### src/rtl/sl_fifo_pkg.sv
// Shared types for the FIFO write arbiter slice.
//   WORD_W      : FIFO word width (2-bit tag + 32-bit payload)
//   fifo_tag_e  : word tag values carried in the top two bits
//   fifo_word_t : packed {tag, payload} view of one FIFO word
//   arb_state_e : arbiter lock state
package sl_fifo_pkg;

   localparam int WORD_W = 34;

   typedef enum logic [1:0] {
      TAG_CONFIG  = 2'd0,
      TAG_DATA    = 2'd1,
      TAG_STATUS  = 2'd2,
      TAG_CHANNEL = 2'd3
   } fifo_tag_e;

   typedef struct packed {
      fifo_tag_e   tag;
      logic [31:0] payload;
   } fifo_word_t;

   typedef enum logic {
      ARB_IDLE = 1'b0,
      ARB_LOCK = 1'b1
   } arb_state_e;

endpackage

### src/rtl/sl_fifo_wr_arbiter_if.sv
// Requester and FIFO-side bundle of the FIFO write arbiter.
//   req_valid/req_data/req_last : per-requester word offer (slice i of req_data)
//   req_ready                   : per-requester accept strobe
//   fifo_write_full             : FIFO back-pressure
//   fifo_write_data/inc         : registered word and push strobe toward the FIFO
//   grant_id/busy/timeout_err   : arbitration status
// master : requesters + FIFO (drive offers and full flag)
// slave  : the arbiter
interface sl_fifo_wr_arbiter_if #(
   parameter int N_REQ  = 4,
   parameter int WORD_W = sl_fifo_pkg::WORD_W
);

   localparam int GID_W = $clog2(N_REQ);

   logic [N_REQ-1:0]        req_valid;
   logic [N_REQ*WORD_W-1:0] req_data;
   logic [N_REQ-1:0]        req_last;
   logic [N_REQ-1:0]        req_ready;
   logic                    fifo_write_full;
   logic [WORD_W-1:0]       fifo_write_data;
   logic                    fifo_write_inc;
   logic [GID_W-1:0]        grant_id;
   logic                    busy;
   logic                    timeout_err;

   modport master (
      output req_valid, req_data, req_last, fifo_write_full,
      input  req_ready, fifo_write_data, fifo_write_inc, grant_id, busy, timeout_err
   );

   modport slave (
      input  req_valid, req_data, req_last, fifo_write_full,
      output req_ready, fifo_write_data, fifo_write_inc, grant_id, busy, timeout_err
   );

endinterface

### src/rtl/sl_rr_pick.sv
// Combinational rotating priority encoder.
//   req   : request vector
//   start : index with highest priority; priority falls off upward, wrapping
//   idx   : first set request at or after start (modulo N_REQ)
//   hit   : any request set
module sl_rr_pick #(
   parameter int N_REQ = 4,
   parameter int GID_W = $clog2(N_REQ)
) (
   input  logic [N_REQ-1:0] req,
   input  logic [GID_W-1:0] start,
   output logic [GID_W-1:0] idx,
   output logic             hit
);

   logic [GID_W-1:0] pos;

   always_comb begin
      idx = start;
      pos = '0;
      hit = |req;
      // Walk from the farthest candidate back toward start so the nearest set bit is written last.
      for (int i = N_REQ - 1; i >= 0; i--) begin
         pos = GID_W'((int'(start) + i) % N_REQ);
         if (req[pos]) begin
            idx = pos;
         end
      end
   end

endmodule

### src/rtl/sl_fifo_wr_arbiter.sv
// Round-robin arbiter sharing one FIFO write port between N_REQ requesters.
// A granted burst is locked until its last word, and a one-entry output
// register decouples the FIFO full flag from requester timing.
//   clk  : system clock
//   rst  : asynchronous, active-high reset (drops any pending output word)
//   bus  : sl_fifo_wr_arbiter_if.slave (requester offers, FIFO port, status)
// Optional build macro SL_ARB_TIMEOUT_EN: releases a lock after TIMEOUT
// consecutive cycles without an owner word and pulses timeout_err.
module sl_fifo_wr_arbiter
   import sl_fifo_pkg::*;
#(
   parameter int N_REQ   = 4,
   parameter int WORD_W  = sl_fifo_pkg::WORD_W,
   parameter int TIMEOUT = 16
) (
   input logic                 clk,
   input logic                 rst,
   sl_fifo_wr_arbiter_if.slave bus
);

   localparam int               GID_W   = $clog2(N_REQ);
   localparam logic [GID_W-1:0] LAST_ID = GID_W'(N_REQ - 1);

   if (N_REQ < 2 || N_REQ > 8) begin : g_bad_n_req
      $error("sl_fifo_wr_arbiter: N_REQ must be 2..8");
   end
   if (TIMEOUT < 2) begin : g_bad_timeout
      $error("sl_fifo_wr_arbiter: TIMEOUT must be at least 2");
   end

   arb_state_e        state_q;
   logic [GID_W-1:0]  owner_q;
   logic [GID_W-1:0]  rr_q;
   logic [GID_W-1:0]  pick_idx;
   logic [GID_W-1:0]  next_rr;
   logic              pick_hit;
   logic              slot_free;
   logic              owner_vld;
   logic              accept;
   logic              accept_last;
   logic [N_REQ-1:0]  ready;
   logic [WORD_W-1:0] req_word [N_REQ];
   logic [WORD_W-1:0] owner_word;
   logic              vld_p1;
   logic [WORD_W-1:0] data_p1;

`ifdef SL_ARB_TIMEOUT_EN
   localparam int               CNT_W   = $clog2(TIMEOUT);
   localparam logic [CNT_W-1:0] CNT_MAX = CNT_W'(TIMEOUT - 1);

   logic [CNT_W-1:0] idle_cnt_q;
   logic             timeout_err_q;
`endif

   for (genvar g = 0; g < N_REQ; g++) begin : g_unpack
      assign req_word[g] = bus.req_data[g*WORD_W +: WORD_W];
   end

   sl_rr_pick #(
      .N_REQ (N_REQ),
      .GID_W (GID_W)
   ) u_pick (
      .req   (bus.req_valid),
      .start (rr_q),
      .idx   (pick_idx),
      .hit   (pick_hit)
   );

   // Stage p0: owner selection and accept decision
   assign owner_vld   = bus.req_valid[owner_q];
   assign owner_word  = req_word[owner_q];
   assign slot_free   = !vld_p1 || !bus.fifo_write_full;
   assign accept      = (state_q == ARB_LOCK) && owner_vld && slot_free;
   assign accept_last = accept && bus.req_last[owner_q];
   assign next_rr     = (owner_q == LAST_ID) ? '0 : owner_q + 1'b1;

   always_comb begin
      ready = '0;
      ready[owner_q] = accept;
   end

   always_ff @(posedge clk or posedge rst) begin
      if (rst) begin
         state_q       <= ARB_IDLE;
         owner_q       <= '0;
         rr_q          <= '0;
`ifdef SL_ARB_TIMEOUT_EN
         idle_cnt_q    <= '0;
         timeout_err_q <= 1'b0;
`endif
      end else begin
`ifdef SL_ARB_TIMEOUT_EN
         timeout_err_q <= 1'b0;
`endif
         case (state_q)
            ARB_IDLE: begin
`ifdef SL_ARB_TIMEOUT_EN
               idle_cnt_q <= '0;
`endif
               // Grant only; the first word is taken in the following cycle.
               if (pick_hit) begin
                  owner_q <= pick_idx;
                  state_q <= ARB_LOCK;
               end
            end
            ARB_LOCK: begin
               if (accept_last) begin
                  state_q <= ARB_IDLE;
                  rr_q    <= next_rr;
               end
`ifdef SL_ARB_TIMEOUT_EN
               if (accept) begin
                  idle_cnt_q <= '0;
               end else if (!owner_vld) begin
                  if (idle_cnt_q == CNT_MAX) begin
                     state_q       <= ARB_IDLE;
                     rr_q          <= next_rr;
                     timeout_err_q <= 1'b1;
                     idle_cnt_q    <= '0;
                  end else begin
                     idle_cnt_q <= idle_cnt_q + 1'b1;
                  end
               end
`endif
            end
            default: state_q <= ARB_IDLE;
         endcase
      end
   end

   // Stage p1: one-entry output register toward the FIFO
   always_ff @(posedge clk or posedge rst) begin
      if (rst) begin
         vld_p1  <= 1'b0;
         data_p1 <= '0;
      end else if (accept) begin
         vld_p1  <= 1'b1;
         data_p1 <= owner_word;
      end else if (!bus.fifo_write_full) begin
         vld_p1  <= 1'b0;
      end
   end

   assign bus.req_ready       = ready;
   assign bus.fifo_write_data = data_p1;
   assign bus.fifo_write_inc  = vld_p1 && !bus.fifo_write_full;
   assign bus.grant_id        = owner_q;
   assign bus.busy            = (state_q == ARB_LOCK);
`ifdef SL_ARB_TIMEOUT_EN
   assign bus.timeout_err     = timeout_err_q;
`else
   assign bus.timeout_err     = 1'b0;
`endif

endmodule

### src/flat_wrapper.sv
// flat-port wrapper written by rule: the top's interface ports become plain ports
module sl_fifo_wr_arbiter_flat import sl_fifo_pkg::*;
#(
   parameter int N_REQ   = 4,
   parameter int WORD_W  = sl_fifo_pkg::WORD_W,
   parameter int TIMEOUT = 16
)
  (clk, rst, bus_req_valid, bus_req_data, bus_req_last, bus_fifo_write_full, bus_req_ready, bus_fifo_write_data, bus_fifo_write_inc, bus_grant_id, bus_busy, bus_timeout_err);
  sl_fifo_wr_arbiter_if #(.N_REQ(N_REQ), .WORD_W(WORD_W)) bus_i ();
  input logic clk;
  input logic rst;
  input wire logic [$bits(bus_i.req_valid)-1:0] bus_req_valid;
  input wire logic [$bits(bus_i.req_data)-1:0] bus_req_data;
  input wire logic [$bits(bus_i.req_last)-1:0] bus_req_last;
  input wire logic [$bits(bus_i.fifo_write_full)-1:0] bus_fifo_write_full;
  output wire logic [$bits(bus_i.req_ready)-1:0] bus_req_ready;
  output wire logic [$bits(bus_i.fifo_write_data)-1:0] bus_fifo_write_data;
  output wire logic [$bits(bus_i.fifo_write_inc)-1:0] bus_fifo_write_inc;
  output wire logic [$bits(bus_i.grant_id)-1:0] bus_grant_id;
  output wire logic [$bits(bus_i.busy)-1:0] bus_busy;
  output wire logic [$bits(bus_i.timeout_err)-1:0] bus_timeout_err;
  assign bus_i.req_valid = bus_req_valid;
  assign bus_i.req_data = bus_req_data;
  assign bus_i.req_last = bus_req_last;
  assign bus_i.fifo_write_full = bus_fifo_write_full;
  assign bus_req_ready = bus_i.req_ready;
  assign bus_fifo_write_data = bus_i.fifo_write_data;
  assign bus_fifo_write_inc = bus_i.fifo_write_inc;
  assign bus_grant_id = bus_i.grant_id;
  assign bus_busy = bus_i.busy;
  assign bus_timeout_err = bus_i.timeout_err;
  sl_fifo_wr_arbiter #(.N_REQ(N_REQ), .WORD_W(WORD_W), .TIMEOUT(TIMEOUT)) u_core (.clk(clk), .rst(rst), .bus(bus_i));
endmodule
### config.mk
export PLATFORM = asap7
export DESIGN_NAME = sl_fifo_wr_arbiter_flat
export DESIGN_NICKNAME = d
export VERILOG_FILES = /design/src/rtl/sl_fifo_pkg.sv /design/src/rtl/sl_fifo_wr_arbiter_if.sv /design/src/rtl/sl_rr_pick.sv /design/src/rtl/sl_fifo_wr_arbiter.sv /design/src/flat_wrapper.sv
export SDC_FILE = /design/constraint.sdc
export NUM_CORES = 1
export LEC_CHECK = 0
export ABC_AREA = 1
export BUFFER_PORTS_ARGS = -buffer_cell BUFx4_ASAP7_75t_R
export CORE_UTILIZATION = 47
export CORNER = WC
export CTS_CLUSTER_DIAMETER = 8
export CTS_CLUSTER_SIZE = 40
export DETAILED_ROUTE_END_ITERATION = 10
export GPL_ROUTABILITY_DRIVEN = 0
export HOLD_SLACK_MARGIN = 8.0
export PLACE_DENSITY = 0.83
export REMOVE_ABC_BUFFERS = 1
export SYNTH_ARGS = -nofsm -noshare
export SYNTH_HDL_FRONTEND = slang
export SYNTH_SLANG_ARGS = --single-unit
export TNS_END_PERCENT = 30
### constraint.sdc
# times in ps, capacitances in fF
create_clock -name clk -period 470 [get_ports clk]
set_clock_uncertainty 15 [all_clocks]
set_input_delay 70.5 -clock clk [delete_from_list [all_inputs] [get_ports clk]]
set_output_delay 70.5 -clock clk [all_outputs]
set_load 10 [all_outputs]
Word level (Yosys, flattened, before mapping)
Index checks and enable logic that the tools add are counted.
{"block": "op_classes", "n_eq_ne": 2, "n_reduce_logical": 11, "n_bitwise": 3, "mux": 27, "order_cmp": 7, "addsub": 4}
{"operator": "$bmux W34 S2", "count": 1}
{"operator": "$mux W34", "count": 2}
{"operator": "$lt A2 B3 Y1 const B", "count": 5}
{"operator": "$bmux W1 S2", "count": 6}
{"operator": "$mux W1", "count": 11}
{"operator": "$mux W2", "count": 5}
{"operator": "$logic_and A1 B1 Y1", "count": 5}
{"operator": "$add A2 B1 Y2 const B", "count": 2}
{"operator": "$add A2 B2 Y2 const B", "count": 2}
{"operator": "$and A4 B4 Y4", "count": 1}
{"operator": "$reduce_and A2 Y1", "count": 2}
{"operator": "$reduce_or A4 Y1", "count": 1}
{"operator": "$ge A3 B3 Y1 const B", "count": 1}
{"operator": "$not A2 Y3", "count": 1}
{"operator": "$demux W1 S2", "count": 1}
{"operator": "$eq A2 B2 Y1 const B", "count": 1}
{"operator": "$ge A2 B1 Y1 const B", "count": 1}
{"operator": "$logic_not A1 Y1", "count": 2}
{"operator": "$ne A2 B1 Y1 const B", "count": 1}
{"operator": "$pmux W1 S2", "count": 1}
{"operator": "$logic_or A1 B1 Y1", "count": 1}
{"operator": "$not A1 Y1", "count": 1}
{"block": "totals", "ff_bits": 40, "in_bits": 147, "word_cells": 59}

Depth between registers and ports, before layout
Gate-level depths: netlist of run 1.
{"block": "depth", "ltp_word": 7, "ltp_mapped": 9, "ltp_nobuf": 8}

Cells and area by module
From an unflattened synthesis of run 1, not the netlist that was laid out.
{"block": "hier_totals", "hier_cells": 330, "area_unflattened_um2": 45.213}
{"mod": "sl_fifo_wr_arbiter", "n_inst": 1, "cells_each": 292, "area_each_um2": 41.466}
{"mod": "sl_rr_pick", "n_inst": 1, "cells_each": 38, "area_each_um2": 3.747}

Worst setup path after synthesis of run 1
No wires, ideal clock.
{"block": "synth_timing", "path_kind": "register to output", "start": "register u_core.owner_q[1], in the netlist u_core.bus.grant_id[1]", "end": "output port bus_req_ready[0]", "path_buffers": 2, "slack_ps": -46.7, "arrival_time_ps": 431.2, "path_stages_with_launch": 9, "path_cell_list": "DFFASRHQNx1 -> INVx3 -> NOR2x1 -> AOI22x1 -> AO21x1 -> BUFx6f -> BUFx4f -> INVx1 -> AND2x2"}
{"block": "synth_via", "elab_chain_cells": 5, "word_cells_on_any_way": 10, "classes_between": "2 x order compare; 4 x mux; 1 x bitwise; 3 x reduce/logical"}
{"element": "start, declared", "line_no": "sl_fifo_wr_arbiter.sv:32", "rtl": "logic [GID_W-1:0] owner_q;"}
{"element": "start signal, assigned", "line_no": "sl_fifo_wr_arbiter.sv:102", "rtl": "owner_q <= pick_idx;"}
{"element": "$lt A2 B3 Y1 (implied by the code) (tied with other cells)", "line_no": "sl_fifo_wr_arbiter.sv:79", "rtl": "ready[owner_q] = accept;"}
{"element": "$logic_and A1 B1 Y1 (implied by the code) or $mux W1 (tied branches)", "line_no": "sl_fifo_wr_arbiter.sv:79, sl_fifo_wr_arbiter.sv:70"}
{"element": "$mux W1 (implied by the code) or $logic_and A1 B1 Y1 (tied branches)", "line_no": "sl_fifo_wr_arbiter.sv:79, sl_fifo_wr_arbiter.sv:73"}
{"element": "$demux W1 S2 or $logic_and A1 B1 Y1 (tied branches)", "line_no": "sl_fifo_wr_arbiter.sv:79, sl_fifo_wr_arbiter.sv:73"}
{"element": "$and A4 B4 Y4 (no source line) (*)"}
{"element": "end, declared", "line_no": "flat_wrapper.sv:16", "rtl": "output wire logic [$bits(bus_i.req_ready)-1:0] bus_req_ready;"}
Mark *: on every way between the ends. The rest lies on a longest branch, timed or not. The select of a mux whose other input is x is not followed.

Worst setup path after layout of run 1
{"block": "layout_timing", "start": "register u_core.owner_q[0], in the netlist u_core.bus.grant_id[0]", "end": "output port bus_req_ready[0]"}
Same word-level chain as after synthesis.

==> results by group, run 1 <==
Floorplanning
  • Core area: 90.83 µm²
  • Full die area: 136.3 µm²
  • Rows: 35
  • Die Ht: 11.67 µm
  • # IOs: 190
  • Die Wd: 11.67 µm
  • Starting density of the core: 0.4843

Synth
  • Avg Inst Size Synth: 0.1264 µm²
  • FF+latch count, synth: 40
  • Top-area cell type share of the netlist area: 0.3447
  • Synth area leader: DFFASRHQNx1
  • Mapped Area: 43.99 µm²
  • Yosys warns: 1
  • Synth cell types: 28
  • Mapped Cells: 348
  • Area contributors post-synth: DFFASRHQNx1 (34%), AO22x1 (20%), NAND2x1 (9.1%)
  • Seq/Total Area, Yosys: 0.3447

Timing
  • Final setup vio count: 4
  • TNS Setup: -134.0 ps
  • RSZ-0062 raised after global routing: true
  • Final setup margin: -33.81 ps
  • Fmax: 1.985 GHz
  • Worst-Margin Slew: 143.4 ps
  • Slew margin rel.: 0.5518
  • Final period util: 1.072
  • Fin. max-slew vios: 0
  • Final Hold Fails: 0
  • Min Tclk post-route: 503.8 ps

Pwr
  • P_sw: 426.1 µW
  • Sequential power share: 0.199
  • Clock group share of total power: 0.049
  • Power per cell area: 12860 mW/mm²
  • Sw frac: 0.4800
  • Peak VDD IR: 4.985 mV
  • Lkg Pwr: 766.6 nW
  • Internal power: 460.8 µW
  • Comb pwr share: 0.751

Setup path
  • FF-to-FF End: u_core.bus.fifo_write_data[9]
  • FF-to-FF path depth: 10
  • CP startpoint kind: flip-flop
  • CP endpoint kind: output port
  • Flop-to-flop setup slack: 8 ps
  • CP Class: flip-flop to output port
  • CP max FO: 5
  • R2R Path Start: u_core.bus.grant_id[0]
  • Worst Path Required: 385 ps
  • Worst Path Arrival: 418 ps

Route
  • Vias/cell: 6.601
  • Pre-Repair DR Iteration Count: 2
  • Total number of vias: 4297
  • DRC Markers: 0
  • Initial DRC Count: 56
  • Routed Wire Length: 1.307 mm
  • Post-route ant nets: 0
  • Routed WL per cell: 2.008 µm

Clock network
  • CTS clk-pin slew, worst paths: 57 ps
  • CTS tree: done
  • CTS Buffer Depth: 2
  • Clock root cell: BUFx2
  • H-Tree Depth: 2
  • Cts bufs inserted: 5
  • Clock Latency Late Sink: 80 ps
  • CTS sink count: 40

Worst hold path
  • Hold Crit Class: input pin to async pin

Global route
  • GRT overflow: 0
  • Largest net degree at the start of global routing: 38
  • Gr usage total: 0.1166
  • First-pass GRT wire length: 2.029 mm
  • Vias in the first global route: 4081

Final layout
  • Antenna Cells: 0
  • Ratio of cells with drive above 1 in the final layout: 0.4699
  • Layout net count: 727
  • Util after Layout: 0.7600
  • Layout area overhead: 56.94%
  • Fin cells: 651

Place
  • Final HPWL DP: 998.4 µm
  • Placed Instances: 632
  • IO buf count: 188

Run status
  • Failing checks: setup timing
  • Status: finished, violations left

Flow run
  • Max Cap Viol: 0
[worst max path at each step]
| stage | cells after the start | from | end | slack [ps] |
|---|---|---|---|---|
| after floorplan | 6 | u_core.bus.grant_id[1] | bus_req_ready[0] | -532 |
| after global placement | 8 | u_core.bus.grant_id[0] | u_core.rr_q[1] | 17 |
| after detailed placement | 8 | u_core.bus.grant_id[0] | u_core.rr_q[1] | 10 |
| after CTS | 8 | u_core.bus.grant_id[1] | bus_req_ready[0] | -22 |
| after global routing | 8 | u_core.bus.grant_id[0] | bus_req_ready[1] | -46 |
| final | 8 | u_core.bus.grant_id[0] | bus_req_ready[0] | -34 |
[sequential cells by signal, indices dropped and copies added (netlist names)]
| signal | cells |
|---|---|
| u_core.rr_q | 2 |
| u_core.bus.fifo_write_data | 34 |
| u_core.vld_p1 | 1 |
| u_core.bus.grant_id | 2 |
| u_core.bus.busy | 1 |
[per-stage QoR]
stage / power, mW / setup slack, ps / cell area (µm²) / hold slack, ps
global placement: 0.7977 / 17.06 / 65.81 / 92.44
global route: 0.9188 / -46.07 / 69.04 / 28.10
finish: 0.8877 / -33.81 / 69.04 / 35.22
detailed placement: 0.8029 / 9.801 / 65.81 / 92.45
floorplan: 0.6674 / -532.0 / 43.48 / 65.64
CTS: 0.8709 / -21.55 / 68.31 / 8.093
[logic make-up after synthesis]
family,synth area share
and+or+nand+nor,0.2831
AOI/OAI and AO/OA,0.2675
buffers and inverters,0.09911
DFF,0.3447
other,0.001989
xor gates and xnor gates,0.003646
[cell usage after synthesis]
cell type,number
OA22x2,1
AO22x1,68
NAND2x1,46
AOI21x1,6
BUFx6f,2
OR3x1,34
BUFx3,6
XNOR2x2,1
TIELOx1,1
NOR2x1,15
INVx5,1
AOI22x1,3
OA21x2,1
NOR2x2,1
AND2x2,41
DFFASRHQNx1,40
OAI21x1,6
AO21x1,7
OR2x2,2
BUFx4f,1
OAI22x1,1
INVx1,45
AND2x4,1
AND3x1,1
BUFx2,14
TIEHIx1,1
INVx3,1
BUFx12f,1
[worst max-delay path: stages (launching register included)]
cell and delay, ps:
DFFASRHQNx1 114, BUFx6f 43, INVx5 13, NOR2x2 16, AOI22x1 22, AO21x2 41
INVx3 21, AND2x4 33, BUFx12f 30
[cells in the final DEF, fill, tap and decap left out]
cell type	Yosys	routed
TIELOx1	1	1
OA21x2	1	1
NOR2x2	1	3
XNOR2x2	1	1
AOI21x1	6	6
AO21x1	7	6
AOI22x1	3	3
BUFx2	14	16
OAI22x1	1	1
BUFx12f	1	7
OA22x2	1	1
AND2x4	1	5
BUFx4f	1	3
OR2x2	2	2
BUFx6f	2	3
NAND2x1	46	46
INVx3	1	3
BUFx10	0	1
NOR2x1	15	13
AO21x2	0	1
INVx2	0	1
OR3x1	34	34
DFFASRHQNx1	40	40
TIEHIx1	1	40
AND2x2	41	37
INVx1	45	43
OAI21x1	6	6
INVx5	1	1
BUFx4	0	184
AND3x1	1	1
AO22x1	68	68
BUFx3	6	3
[per-layer routing]
metal  global-route usage  wire length (µm)
M5                0.04775               105
M4                0.04582               198
M3                 0.2158               572
M2                 0.2646               430
M6                      0                 0
M7                      0                 0
[cell type report]
type | instances | area [µm²]
inverter | 47 | 2.187
clock inverter | 1 | 0.07290
fill | 488 | 21.80
sequential | 40 | 15.16
clock buffer | 7 | 0.6415
tie | 41 | 1.793
multi-input combinational | 235 | 24.74
timing repair buffer | 210 | 22.39
tap | 70 | 2.041
[power groups by stage]
stage	Clock [mW]	Sequential, mW	Combinational, mW
global placement	0	0.183	0.615
global route	0.0471	0.180	0.692
detailed placement	0	0.184	0.619
floorplan	0	0.180	0.488
CTS	0.0444	0.177	0.650
finish	0.0437	0.177	0.667
[what timing repair did]
action / 4_1_cts / 5_1_grt
gates resized for setup: 26 / 9
endpoints found under the setup margin: 4 / 36
gates cloned: 0 / 1
endpoints found under the hold margin: 1 / 15
hold buffers: 1 / 1
setup buffers: 7 / 1
pin swaps: 2 / 1
Power figures use the tool's default switching activity.
==> inputs of run 2 (changes only) <==
Settings changed: PLACE_DENSITY 0.83 to 0.91, SLEW_MARGIN set to 0.
==> results by group, run 2 (synthesized netlist as in run 1, its figures left out) <==
Run status
  • Status: finished, violations left
  • Failing checks: setup timing

Global route
  • First-pass GRT wire length: 1.951 mm (-3.8%)
  • Gr usage total: 0.1107 (-0.005903)
  • Largest net degree at the start of global routing: 41 (+7.9%)
  • Vias in the first global route: 4167 (+2.1%)
  • GRT overflow: 0 (unchanged)

Setup path
  • CP endpoint kind: output port
  • Worst-path cell chain: BUFx6f > AND2x4 > AOI22x1 > AO21x2 > INVx3 > AND2x4 > BUFx12f
  • Worst Path Buf+Inv: 3 (-1)
  • Cell count along the critical path: 7 (-1)
  • R2R Path Start: u_core.bus.grant_id[0]
  • CP max FO: 5 (unchanged)
  • Cell mode on critical path: AND2x4
  • CP startpoint kind: flip-flop
  • CP Class: flip-flop to output port
  • Worst Path Arrival: 416 ps (-2 ps)
  • Crit path largest cell delay: 111 ps (-3 ps)
  • Flop-to-flop setup slack: 4 ps (-4 ps)
  • FF-to-FF path depth: 8 (-2)
  • Worst Setup EP: bus_req_ready[3]
  • FF-to-FF End: u_core.bus.fifo_write_data[28]
  • Worst Path Required: 385 ps (about the same)
  • Worst setup startpoint: u_core.bus.grant_id[0]
  • Top delay family on crit path: flip-flops
  • Slowest CP cell: DFFASRHQNx1

Timing
  • Worst-Margin Slew: 278.9 ps (+135.4 ps)
  • Final Hold Fails: 0 (unchanged)
  • Final setup margin: -31.41 ps (+2.406 ps)
  • Slew margin rel.: 0.1285 (-0.4232)
  • RSZ-0062 raised after global routing: true
  • Final setup vio count: 4 (unchanged)
  • Fmax: 1.994 GHz (+0.48%)
  • Min Tclk post-route: 501.4 ps (-2.406 ps)
  • Fin. max-slew vios: 0 (unchanged)
  • Final period util: 1.067 (-0.005119)

Clock network
  • CTS Buffer Depth: 2 (unchanged)
  • CTS clk-pin slew, worst paths: 65 ps (+8 ps)
  • H-Tree Depth: 2 (unchanged)
  • Cts bufs inserted: 5 (unchanged)
  • CTS sink count: 40 (unchanged)
  • Clock Latency Late Sink: 83 ps (+3 ps)
  • CTS tree: done
  • Clock root cell: BUFx2

Floorplanning
  • Die Ht: 11.67 µm (unchanged)
  • Starting density of the core: 0.4843 (unchanged)
  • Rows: 35 (unchanged)
  • # IOs: 190 (unchanged)
  • Die Wd: 11.67 µm (unchanged)
  • Full die area: 136.3 µm² (unchanged)
  • Core area: 90.83 µm² (unchanged)

Flow run
  • Max Cap Viol: 0 (unchanged)

Pwr
  • Power per cell area: 12680 mW/mm² (-1.4%)
  • Peak VDD IR: 5.198 mV (+4.3%)
  • Lkg Pwr: 747.2 nW (-2.5%)

Route
  • Total number of vias: 4178 (-2.8%)
  • DR WL M4: 145 µm (-27%)
  • M3 Wirelength: 594 µm (+3.8%)
  • Post-route ant nets: 0 (unchanged)
  • Pre-Repair DR Iteration Count: 4 (+2)
  • Routed Wire Length: 1.250 mm (-4.4%)
  • Initial DRC Count: 78 (+39%)
  • M2 WL: 388 µm (-9.8%)
  • Vias/cell: 6.488 (-1.7%)
  • DRC Markers: 0 (unchanged)
  • Routed WL per cell: 1.941 µm (-3.3%)

Final layout
  • Most common cell after layout, fill and taps aside: BUFx4
  • Antenna Cells: 0 (unchanged)
  • Fin cells: 644 (-1.1%)
  • Max FFs per register: 34 (unchanged)
  • Layout area overhead: 54.72%
  • Most frequent cells in the layout: BUFx4 (184), AO22x1 (68), NAND2x1 (46), INVx1 (43)
  • Final instance area: 68.06 µm² (-1.4%)
  • Layout net count: 720 (-0.96%)
  • Ratio of cells with drive above 1 in the final layout: 0.4634 (-0.006465)

Place
  • IO buf count: 188 (unchanged)
  • Final HPWL DP: 956.8 µm (-4.2%)
  • Post-DP Area: 65.45 µm² (-0.55%)
  • Placed Instances: 628 (-0.63%)

Worst hold path
  • Hold Crit Class: input pin to flip-flop
  • Worst Hold Depth: 3
[run 2: cell count changes in the layout (fill, tap and decap cells not counted)]
cell     change
INVx4        +1
BUFx12f      -3
BUFx2        -4
BUFx4f       -1
OR2x2        -1
BUFx6f       -1
BUFx3        -2
BUFx8        +1
BUFx5        +1
OR2x6        +1
INVx3        +1
[run 2: final cells by class]
class | count | area (µm²)
multi-input cells | 235 | 24.83
flip-flops and latches | 40 | 15.16
fillers | 470 | 22.77
tie cells | 41 | 1.793
well taps | 70 | 2.041
clock buffers | 5 | 0.3645
repair buffers | 203 | 21.45
inverters | 47 | 2.202
clock inverters | 3 | 0.2187
[run 2: repair_timing]
action / in CTS / in global routing
cloned: 0 / 0
hold endpoints to repair: 1 / 0
pin swaps: 2 / 2
setup buffers: 4 / 3
resized for setup: 23 / 5
hold buffers: 1 / 0
endpoints found under the setup margin: 5 / 24
[run 2: routing by layer]
metal  part of all wire  GRT usage
M2                 0.31     0.2207
M3                 0.48     0.2268
M4                 0.12    0.03488
M5                0.096    0.05938
M6                    0          0
M7                    0          0
[run 2: worst min-delay path by stage]
stage | from | endpoint | slack, ps
floorplan | bus_fifo_write_full | u_core.vld_p1 | 66
global placement | u_core.bus.fifo_write_data[2] | u_core.bus.fifo_write_data[2] | 93
detailed placement | u_core.bus.fifo_write_data[8] | u_core.bus.fifo_write_data[8] | 93
CTS | bus_fifo_write_full | u_core.vld_p1 | 31
global route | bus_fifo_write_full | u_core.vld_p1 | 28
finish | bus_fifo_write_full | u_core.vld_p1 | 34
[run 2: per-stage QoR]
stage | hold WS (ps) | TNS, ps | setup slack (ps) | util | total power, mW
3_3_place_gp | 92.94 | 0 | 21.72 | 0.7205 | 0.7876
6_report | 34.17 | -122.5 | -31.41 | 0.7493 | 0.8630
5_1_grt | 27.93 | -171.2 | -43.31 | 0.7493 | 0.8938
3_5_place_dp | 92.90 | 0 | 9.633 | 0.7205 | 0.7960
2_1_floorplan | 65.64 | -17421 | -532.0 | - | 0.6674
4_1_cts | 31.02 | -108.7 | -27.35 | 0.7445 | 0.8563
[run 2: where the power goes]
group / internal, mW / leakage, nW / switching (mW)
Clock: 0.0109 / 7.90 / 0.0276
Combinational: 0.284 / 635 / 0.364
Sequential: 0.146 / 104 / 0.0298
Total: 0.441 / 747 / 0.421
[run 2: worst min-delay path, stage by stage]
cell    delay, ps
BUFx2          23
BUFx4          39
AO21x1         31
==> inputs of run 3 (changes only) <==
Settings changed: PLACE_DENSITY 0.91 to unset, PLACE_DENSITY_LB_ADDON set to 0.05.
==> results by group, run 3 (synthesized netlist as in run 1, its figures left out) <==
Setup path
  • CP endpoint kind: output port
  • Flop-to-flop setup slack: 15 ps (+11 ps)
  • CP startpoint kind: flip-flop
  • Worst Path Required: 385 ps (about the same)
  • Worst Path Arrival: 407 ps (-9 ps)
  • CP max FO: 37 (+32)
  • CP Class: flip-flop to output port

Final layout
  • Layout area overhead: 55.65%
  • Fin cells: 645 (+0.16%)
  • Layout net count: 721 (+0.14%)
  • Antenna Cells: 0 (unchanged)
  • Most common cell after layout, fill and taps aside: BUFx4
  • Ratio of cells with drive above 1 in the final layout: 0.4643 (+0.0009332)
  • Most frequent cells in the layout: BUFx4 (184), AO22x1 (68), NAND2x1 (46), INVx1 (43)
  • Final instance area: 68.47 µm² (+0.60%)
  • Max FFs per register: 34 (unchanged)

Place
  • Placed Instances: 630 (+0.32%)
  • Final HPWL DP: 953.1 µm (-0.39%)
  • Post-DP Area: 65.68 µm² (+0.36%)
  • IO buf count: 188 (unchanged)

Route
  • Pre-Repair DR Iteration Count: 3 (-1)
  • DRC Markers: 0 (unchanged)
  • Post-route ant nets: 0 (unchanged)
  • M3 Wirelength: 527 µm (-11%)
  • Initial DRC Count: 123 (+58%)
  • Vias/cell: 6.279 (-3.2%)
  • DR WL M4: 171 µm (+18%)
  • Highest metal used: M5
  • Routed Wire Length: 1.197 mm (-4.2%)
  • Routed WL per cell: 1.856 µm (-4.4%)
  • M2 WL: 399 µm (+2.8%)
  • Total number of vias: 4050 (-3.1%)

Clock network
  • Cts bufs inserted: 5 (unchanged)
  • H-Tree Depth: 2 (unchanged)
  • Clock Latency Late Sink: 78 ps (-6 ps)
  • Clock root cell: BUFx2
  • CTS sink count: 40 (unchanged)
  • CTS tree: done
  • CTS Buffer Depth: 2 (unchanged)
  • CTS clk-pin slew, worst paths: 53 ps (-12 ps)

Timing
  • Worst-Margin Slew: 269.9 ps (-8.937 ps)
  • RSZ-0062 raised after global routing: true
  • Min Tclk post-route: 492.0 ps (-9.385 ps)
  • TNS Setup: -64.48 ps (+58.01 ps)
  • Final period util: 1.047 (-0.01997)
  • Final Hold Fails: 0 (unchanged)
  • Final setup vio count: 4 (unchanged)
  • Fmax: 2.032 GHz (+1.9%)
  • Final setup margin: -22.02 ps (+9.385 ps)
  • Fin. max-slew vios: 0 (unchanged)
  • Slew margin rel.: 0.1564 (+0.02793)

Worst hold path
  • Hold Crit Class: input pin to flip-flop

Floorplanning
  • Die Wd: 11.67 µm (unchanged)
  • Die Ht: 11.67 µm (unchanged)
  • # IOs: 190 (unchanged)
  • Rows: 35 (unchanged)
  • Starting density of the core: 0.4843 (unchanged)
  • Full die area: 136.3 µm² (unchanged)
  • Core area: 90.83 µm² (unchanged)

Pwr
  • Lkg Pwr: 756.1 nW (+1.2%)
  • Peak VDD IR: 5.559 mV (+7.0%)
  • Power per cell area: 12720 mW/mm² (+0.33%)

Flow run
  • Max Cap Viol: 0 (unchanged)

Global route
  • First-pass GRT wire length: 1.924 mm (-1.4%)
  • Vias in the first global route: 4144 (-0.55%)
  • Largest net degree at the start of global routing: 41 (unchanged)
  • Gr usage total: 0.1099 (-0.0008202)
  • GRT overflow: 0 (unchanged)

Run status
  • Status: finished, violations left
  • Failing checks: setup timing
-- run 3: worst paths after layout --
check                                                from                              to  cells past startpoint
max                                u_core.bus.grant_id[1]                bus_req_ready[1]                      6
min                                   bus_fifo_write_full                   u_core.vld_p1                      3
max reg2reg                        u_core.bus.grant_id[0]  u_core.bus.fifo_write_data[15]                      9
min reg2reg                u_core.bus.fifo_write_data[33]  u_core.bus.fifo_write_data[33]                      2
max in group asynchronous                             rst  u_core.bus.fifo_write_data[21]                      2
min in group asynchronous                             rst  u_core.bus.fifo_write_data[22]                      2
-- run 3: cell type report --
cell class              instances  area (µm²)
repair buffers                204       21.84
multi-input cells             235       24.74
flip-flops and latches         40       15.16
inverters                      47       2.202
tie cells                      41       1.793
well taps                      70       2.041
clock buffers                   8      0.6853
fillers                       520       22.37
-- run 3: power by group --
part / leakage [nW] / switching, mW / total (mW) / internal, mW
clock network: 9.90 / 0.0241 / 0.0414 / 0.0173
logic: 642 / 0.361 / 0.653 / 0.291
registers: 104 / 0.0306 / 0.177 / 0.146
-- run 3: metal layers --
layer,up-vias,track usage
M1,1582,-
M2,2046,0.2244
M3,319,0.2056
M4,103,0.06030
M5,0,0.05265
M6,0,0
M7,-,0
-- run 3: worst max-delay path, cell delays in order, from the launching register on --
cell and delay (ps):
DFFASRHQNx1 102, BUFx6f 41, INVx4 14, NOR2x2 16, BUFx4f 48, AND2x4 55, BUFx12f 30
-- run 3: through the flow --
| step | hold slack [ps] | power, mW | setup WS [ps] | utilization |
|---|---|---|---|---|
| floorplan | 65.64 | 0.6674 | -532.0 | - |
| global placement | 92.50 | 0.7944 | 15.74 | 0.7231 |
| detailed placement | 92.78 | 0.8009 | 8.109 | 0.7231 |
| CTS | 9.117 | 0.8686 | -14.99 | 0.7499 |
| global route | 31.77 | 0.9046 | -33.55 | 0.7538 |
| finish | 39.01 | 0.8710 | -22.02 | 0.7538 |
-- run 3: repair_timing --
item                                    4_1_cts  5_1_grt
endpoints found under the setup margin        9       26
pin swaps                                     2        0
gates cloned                                  0        0
endpoints found under the hold margin         0        1
gates resized for setup                      27        3
hold buffers                                  0        1
setup buffers                                 5        1
